`src/rtl/core_quant_pkg.sv`:
```
// Shared definitions for the multi-lane requantiser: rounding-mode encodings
// and the intermediate product width helper.
package core_quant_pkg;

  localparam logic [1:0] RND_TRUNC     = 2'd0;
  localparam logic [1:0] RND_HALF_UP   = 2'd1;
  localparam logic [1:0] RND_HALF_EVEN = 2'd2;

  function automatic int unsigned temp_bit(input int unsigned idata_width,
                                           input int unsigned scale_width);
    return idata_width + scale_width;
  endfunction

endpackage

```
`src/rtl/core_quant_lane.sv`:
```
// One requantiser lane: scale multiply, retime, bias + round bits, shift + round,
// saturate. Each stage register loads only when the pipe advances and its upstream beat is valid.
module core_quant_lane
  import core_quant_pkg::*;
#(
  parameter int unsigned IDATA_WIDTH       = 25,
  parameter int unsigned ODATA_BIT         = 8,
  parameter int unsigned CDATA_SCALE_WIDTH = 10,
  parameter int unsigned CDATA_BIAS_WIDTH  = 16,
  parameter int unsigned CDATA_SHIFT_WIDTH = 5,
  parameter int unsigned MUL_RETIME        = 3
) (
  input  logic                         clk,
  input  logic                         rstn,
  input  logic                         en,
  input  logic [MUL_RETIME+3:0]        up_vld,
  input  logic [CDATA_SCALE_WIDTH-1:0] scale,
  input  logic [CDATA_BIAS_WIDTH-1:0]  bias,
  input  logic [CDATA_SHIFT_WIDTH-1:0] shift,
  input  logic [1:0]                   round_mode,
  input  logic                         out_unsigned,
  input  logic [IDATA_WIDTH-1:0]       idata,
  output logic [ODATA_BIT-1:0]         odata,
  output logic                         odata_sat
);

  localparam int unsigned TB       = temp_bit(IDATA_WIDTH, CDATA_SCALE_WIDTH);
  localparam int unsigned BW       = TB + 1;
  localparam int unsigned ST_BIAS  = MUL_RETIME + 1;
  localparam int unsigned ST_SHIFT = MUL_RETIME + 2;
  localparam int unsigned ST_SAT   = MUL_RETIME + 3;

  localparam int SMAX_I = (1 << (ODATA_BIT - 1)) - 1;
  localparam int SMIN_I = -SMAX_I - 1;
  localparam int UMAX_I = (1 << ODATA_BIT) - 1;
  localparam logic signed [BW-1:0] SMAX = BW'(SMAX_I);
  localparam logic signed [BW-1:0] SMIN = BW'(SMIN_I);
  localparam logic signed [BW-1:0] UMAX = BW'(UMAX_I);
  localparam logic [CDATA_SHIFT_WIDTH-1:0] SH_ONE = CDATA_SHIFT_WIDTH'(1);

  logic [MUL_RETIME+3:0] ld;
  assign ld = up_vld & {(MUL_RETIME + 4){en}};

  // Scale is unsigned, so it is zero-extended before the signed multiply
  logic signed [TB-1:0] prod_c;
  assign prod_c = $signed(TB'($signed(idata))) * $signed(TB'(scale));

  logic signed [TB-1:0] mp_q [MUL_RETIME+1];
  logic signed [TB-1:0] mp_d [MUL_RETIME+1];

  assign mp_d[0] = ld[0] ? prod_c : mp_q[0];
  for (genvar j = 1; j <= MUL_RETIME; j++) begin : g_rt
    assign mp_d[j] = ld[j] ? mp_q[j-1] : mp_q[j];
  end

  // Bias add, round bit b[shift-1] and sticky OR of b[shift-2:0]
  logic signed [BW-1:0] b_c, b_d, b_q;
  logic [BW-1:0]        rbit_c;
  logic                 r_c, r_d, r_q, st_c, st_d, st_q;

  assign b_c    = BW'(mp_q[MUL_RETIME]) + BW'($signed(bias));
  assign rbit_c = BW'(1) << (shift - SH_ONE);
  assign r_c    = (shift != '0) && (|(b_c & rbit_c));
  assign st_c   = (shift != '0) && (|(b_c & (rbit_c - BW'(1))));

  always_comb begin
    b_d  = b_q;
    r_d  = r_q;
    st_d = st_q;
    if (ld[ST_BIAS]) begin
      b_d  = b_c;
      r_d  = r_c;
      st_d = st_c;
    end
  end

  logic signed [BW-1:0] sh_c, s_c, s_d, s_q;
  logic                 inc_c;

  assign sh_c = b_q >>> shift;

  always_comb begin
    inc_c = 1'b0;
    case (round_mode)
      RND_HALF_UP:   inc_c = r_q;
      RND_HALF_EVEN: inc_c = r_q & (st_q | sh_c[0]);
      default:       inc_c = 1'b0;
    endcase
  end

  assign s_c = sh_c + BW'(inc_c);
  assign s_d = ld[ST_SHIFT] ? s_c : s_q;

  logic [ODATA_BIT-1:0] od_d, od_q;
  logic                 sat_d, sat_q;

  always_comb begin
    od_d  = od_q;
    sat_d = sat_q;
    if (ld[ST_SAT]) begin
      od_d  = ODATA_BIT'(s_q);
      sat_d = 1'b0;
      if (out_unsigned) begin
        if (s_q < 0) begin
          od_d  = '0;
          sat_d = 1'b1;
        end else if (s_q > UMAX) begin
          od_d  = ODATA_BIT'(UMAX_I);
          sat_d = 1'b1;
        end
      end else begin
        if (s_q > SMAX) begin
          od_d  = ODATA_BIT'(SMAX_I);
          sat_d = 1'b1;
        end else if (s_q < SMIN) begin
          od_d  = ODATA_BIT'(SMIN_I);
          sat_d = 1'b1;
        end
      end
    end
  end

  always_ff @(posedge clk or negedge rstn) begin
    if (!rstn) begin
      mp_q  <= '{default: '0};
      b_q   <= '0;
      r_q   <= 1'b0;
      st_q  <= 1'b0;
      s_q   <= '0;
      od_q  <= '0;
      sat_q <= 1'b0;
    end else begin
      mp_q  <= mp_d;
      b_q   <= b_d;
      r_q   <= r_d;
      st_q  <= st_d;
      s_q   <= s_d;
      od_q  <= od_d;
      sat_q <= sat_d;
    end
  end

  assign odata     = od_q;
  assign odata_sat = sat_q;

endmodule

```
`src/rtl/core_quant_mc.sv`:
```
// Multi-lane requantiser top: LANES datapath lanes sharing one valid chain,
// a global stall enable, busy flag and a sticky saturation event counter.
module core_quant_mc
  import core_quant_pkg::*;
#(
  parameter int unsigned LANES             = 4,
  parameter int unsigned IDATA_WIDTH       = 25,
  parameter int unsigned ODATA_BIT         = 8,
  parameter int unsigned CDATA_SCALE_WIDTH = 10,
  parameter int unsigned CDATA_BIAS_WIDTH  = 16,
  parameter int unsigned CDATA_SHIFT_WIDTH = 5,
  parameter int unsigned MUL_RETIME        = 3,
  parameter int unsigned SAT_CNT_WIDTH     = 16
) (
  input  logic                                 clk,
  input  logic                                 rstn,
  input  logic [LANES*CDATA_SCALE_WIDTH-1:0]   cfg_quant_scale,
  input  logic [LANES*CDATA_BIAS_WIDTH-1:0]    cfg_quant_bias,
  input  logic [LANES*CDATA_SHIFT_WIDTH-1:0]   cfg_quant_shift,
  input  logic [1:0]                           cfg_round_mode,
  input  logic                                 cfg_out_unsigned,
  input  logic                                 cfg_sat_clr,
  input  logic [LANES*IDATA_WIDTH-1:0]         idata,
  input  logic                                 idata_valid,
  output logic                                 idata_ready,
  output logic [LANES*ODATA_BIT-1:0]           odata,
  output logic                                 odata_valid,
  input  logic                                 odata_ready,
  output logic [LANES-1:0]                     odata_sat,
  output logic [SAT_CNT_WIDTH-1:0]             sat_cnt,
  output logic                                 busy
);

  localparam int unsigned NSTG = MUL_RETIME + 4;

  logic [NSTG-1:0] vld_q, vld_d, up_vld_c;
  logic            en_c;

  // Whole pipe advances whenever the output slot is empty or being drained
  assign en_c     = ~vld_q[NSTG-1] | odata_ready;
  assign up_vld_c = {vld_q[NSTG-2:0], idata_valid};

  always_comb begin
    vld_d = vld_q;
    if (en_c) vld_d = up_vld_c;
  end

  logic                     busy_d, busy_q;
  logic [SAT_CNT_WIDTH-1:0] sat_cnt_d, sat_cnt_q;

  assign busy_d = |vld_d;

  always_comb begin
    sat_cnt_d = sat_cnt_q;
    if (cfg_sat_clr)
      sat_cnt_d = '0;
    else if (vld_q[NSTG-1] && odata_ready && (|odata_sat) && (sat_cnt_q != '1))
      sat_cnt_d = sat_cnt_q + SAT_CNT_WIDTH'(1);
  end

  always_ff @(posedge clk or negedge rstn) begin
    if (!rstn) begin
      vld_q     <= '0;
      busy_q    <= 1'b0;
      sat_cnt_q <= '0;
    end else begin
      vld_q     <= vld_d;
      busy_q    <= busy_d;
      sat_cnt_q <= sat_cnt_d;
    end
  end

  for (genvar i = 0; i < LANES; i++) begin : g_lane
    core_quant_lane #(
      .IDATA_WIDTH      (IDATA_WIDTH),
      .ODATA_BIT        (ODATA_BIT),
      .CDATA_SCALE_WIDTH(CDATA_SCALE_WIDTH),
      .CDATA_BIAS_WIDTH (CDATA_BIAS_WIDTH),
      .CDATA_SHIFT_WIDTH(CDATA_SHIFT_WIDTH),
      .MUL_RETIME       (MUL_RETIME)
    ) u_lane (
      .clk         (clk),
      .rstn        (rstn),
      .en          (en_c),
      .up_vld      (up_vld_c),
      .scale       (cfg_quant_scale[i*CDATA_SCALE_WIDTH +: CDATA_SCALE_WIDTH]),
      .bias        (cfg_quant_bias[i*CDATA_BIAS_WIDTH +: CDATA_BIAS_WIDTH]),
      .shift       (cfg_quant_shift[i*CDATA_SHIFT_WIDTH +: CDATA_SHIFT_WIDTH]),
      .round_mode  (cfg_round_mode),
      .out_unsigned(cfg_out_unsigned),
      .idata       (idata[i*IDATA_WIDTH +: IDATA_WIDTH]),
      .odata       (odata[i*ODATA_BIT +: ODATA_BIT]),
      .odata_sat   (odata_sat[i])
    );
  end

  assign idata_ready = en_c;
  assign odata_valid = vld_q[NSTG-1];
  assign busy        = busy_q;
  assign sat_cnt     = sat_cnt_q;

endmodule

```
`config.mk`:
```
export PLATFORM = ihp-sg13g2
export DESIGN_NAME = core_quant_mc
export DESIGN_NICKNAME = d
export VERILOG_FILES = /design/src/rtl/core_quant_pkg.sv /design/src/rtl/core_quant_lane.sv /design/src/rtl/core_quant_mc.sv
export SDC_FILE = /design/constraint.sdc
export NUM_CORES = 2
export LEC_CHECK = 0
export BUFFER_PORTS_ARGS = -buffer_cell sg13g2_buf_2
export CAP_MARGIN = 20
export CORE_ASPECT_RATIO = 1.5
export CORE_MARGIN = 18
export CORE_UTILIZATION = 59
export CTS_CLUSTER_SIZE = 7
export DETAILED_ROUTE_END_ITERATION = 8
export PLACE_DENSITY_LB_ADDON = 0.12
export SYNTH_ARGS = -nofsm -noshare
export SYNTH_HDL_FRONTEND = slang
export SYNTH_SLANG_ARGS = --single-unit
export TNS_END_PERCENT = 20
```
`constraint.sdc`:
```
create_clock -name clk -period 4.95 [get_ports clk]
set_clock_uncertainty 0.1 [all_clocks]
set_input_delay 0.7425 -clock clk [delete_from_list [all_inputs] [get_ports clk]]
set_output_delay 0.7425 -clock clk [all_outputs]
set_load 0.05 [all_outputs]
```
==> results by group <==
Outcome
  – Status: finished, violations left
  – Violations in the final reports: fanout limit

Clock tree
  – H-tree depth: 5
  – Clk Latency, worst-skew pair: 440 ps
  – CTS Buf Count: 180
  – CTS Hold Bufs: 0
  – CTS max path bufs: 4
  – CTS tree: done
  – Clk sinks: 916
  – Clk slew on worst S/H paths: 20 ps
  – Clock root buffer: buf_16

Worst setup path
  – Req. time, crit path: 5160 ps
  – Max stage delay on crit path: 230 ps
  – CP arrival: 4940 ps
  – Worst path slowest cell: a221oi_1
  – Crit Path Class: in -> reg
  – Max FO, Critical Path: 8
  – Startpoint types: input port
  – Most frequent CP cell: o21ai_1
  – Worst setup EP type: register
  – Worst reg2reg path depth: 27

Min path
  – WHS Path Cells: 1
  – HP Class: reg -> reg

STA
  – Final setup fails: 0
  – Max-fanout violation count: 1
  – Minimum clock period: 4730 ps
  – Final Hold Viols: 0
  – Slew HR: 0.749
  – Slew @ Worst Pin: 628 ps
  – Fin crit share: 0.956
  – FMAX: 211 MHz
  – RSZ-0062 raised after global routing: yes
  – Slew Limit Fails: 0
  – WHS: 172 ps

Drt
  – Post-route ant nets: 0
  – Vias post-DR: 94100
  – DR pass1 iterations: 7
  – Violation count after the first detailed-route iteration: 6125
  – Via density: 6.57
  – Post-detailed-routing wire length: 364 mm
  – DRC viols: 0
  – WL/cell: 25.4 um

Floorplan
  – Die H: 718 um
  – Die Width: 491 um
  – Tapcells: 0
  – DIE AREA: 353000 um2
  – Num rows: 180
  – Area of the core: 309000 um2
  – Initial Utilization: 0.592
  – I/O pin cnt: 287

Layout
  – Area grow syn2layout: 4.29%
  – Share of cells above drive strength 1: 0.0469
  – Commonest cells after routing, fill and taps aside: nand2_1 (2085), xnor2_1 (1546), o21ai_1 (1526)
  – Final std cells w/o fill: 14300
  – Nets: 14600
  – Commonest non-fill, non-tap cell in the layout: nand2_1
  – Fillers: 16600
  – Diode count: 0
  – Design area: 191000 um2

Logic synthesis
  – Syn. warnings: 1
  – Distinct cells, synth: 40
  – Synthesized flop and latch total: 916
  – Synth top area cells: dfrbpq_1 (24%), xnor2_1 (12%), nand2_1 (8.3%)
  – Post-synth top area share: 0.245
  – Cell taking the most area after synthesis: dfrbpq_1
  – Syn nets: 14300
  – Ys flop type: dfrbpq_1
  – Synth Instances: 14100
  – Mean Syn Cell Area: 13.0 um2
  – Sequential fraction of the synthesis area: 0.245
  – Cell Area, Synth: 183000 um2

GRT
  – Largest net degree at the start of global routing: 17
  – First-pass GRT wire length: 574 mm
  – Grt ovf: 0
  – GRT Total Usage: 0.128
  – Antenna violations before repair: 1
  – Vias in the first global route: 87700

Placement
  – I/O Buffers: 286
  – GPL Wtd Cong: 0.529
  – Post-DP HPWL: 303 mm
  – Inst Count DP: 14100
  – Placed instance area: 183000 um2

Power and ir drop
  – Worst IR drop on VDD: 12500 uV
  – Pwr/cell area: 253 nW/um2
  – Power Total: 48.4 mW
  – Leak: 8450 nW

Run
  – Max Cap Viol: 0
==> cells in the mapped netlist (17+ instances only) <==
cell,number
or2_1,273
a21oi_1,776
nand4_1,180
mux4_1,198
and4_1,20
buf_1,1368
nand3_1,221
inv_1,365
or3_1,17
nor2_1,936
nand3b_1,66
xor2_1,490
nand2b_1,324
a22oi_1,289
nor2b_1,208
buf_2,262
a221oi_1,146
and2_1,345
nor3_1,259
xnor2_1,1546
o21ai_1,1526
and3_1,37
a21o_1,242
dfrbpq_1,916
buf_8,67
nand2_1,2085
nor4_1,72
mux2_1,674
buf_4,110
==> final timing paths <==
| kind | from | end | slack [ps] |
|---|---|---|---|
| setup reg to reg | g_lane[2].u_lane.mp_q[0] | g_lane[2].u_lane.st_q | 570 |
| max in group asynchronous | rstn | g_lane[2].u_lane.mp_q[122] | 2770 |
| setup / recovery | cfg_quant_scale[32] | g_lane[3].u_lane.mp_q[139] | 220 |
| hold / removal | g_lane[0].u_lane.mp_q[51] | g_lane[0].u_lane.mp_q[16] | 170 |
| hold reg to reg | g_lane[0].u_lane.mp_q[51] | g_lane[0].u_lane.mp_q[16] | 170 |
| min in group asynchronous | rstn | g_lane[3].u_lane.b_q[19] | 710 |
==> area by class of cell <==
cell class	count	area, um2	share of cell area
Clock inverter	1	5.44	0.0000285
Clock buffer	183	8300	0.0434
Multi-Input combinational cell	11000	121000	0.631
Sequential cell	916	44900	0.235
Inverter	366	1990	0.0104
Timing Repair Buffer	1881	15300	0.0801
==> per-layer routing <==
| metal | wire (um) | global-route usage | vias up |
|---|---|---|---|
| Metal5 | 83 | 0 | - |
| Metal4 | 25600 | 0.00723 | 20 |
| Metal2 | 200000 | 0.349 | 42200 |
| Metal3 | 139000 | 0.175 | 3728 |
| Metal1 | - | - | 48100 |
==> power breakdown <==
part,internal [mW],switching (mW),total (mW)
logic,10.8,12.9,23.7
clock network,5.37,2.40,7.78
registers,15.0,1.94,17.0
==> logic make-up (layout without fill, tap and decap cells) <==
family | after synthesis | count (layout) | share of synthesized area
xor+xnor | 2036 | 2036 | 0.161
mux | 875 | 875 | 0.108
flops | 916 | 916 | 0.245
buf+inv | 2179 | 2431 | 0.0969
compound gates | 2987 | 2987 | 0.160
simple gates | 5086 | 5086 | 0.228
==> registers in the layout, summed over array words and instances (netlist names) <==
signal and count:
busy 1, g_lane.u_lane.b_q 144, g_lane.u_lane.mp_q 560, g_lane.u_lane.odata 32
g_lane.u_lane.odata_sat 4, g_lane.u_lane.r_q 4, g_lane.u_lane.s_q 144, g_lane.u_lane.st_q 4
sat_cnt 16, vld_q 7
==> through the flow <==
stage	utilization	setup WS, ps	TNS (ps)
finish	0.618	216	0
global route	0.618	-6.52	-8.49
CTS	0.618	394	0
detailed placement	0.591	-215	-1050
global placement	0.591	-31.1	-38.6
floorplan	-	236	0
==> repair_timing <==
item	4_1_cts	5_1_grt
gates resized for setup	0	4
setup endpoints to repair	0	4
endpoints found under the hold margin	0	0
setup buffers	0	7
==> worst max-delay path, delay by kind of cell <==
kind / cells / cell delay, ps
AOI/OAI and AO/OA: 18 / 2230
xor gates and xnor gates: 7 / 990
buffers and inverters: 4 / 530
and+or+nand+nor: 3 / 420
No activity file was read; power rests on OpenSTA's default activity.
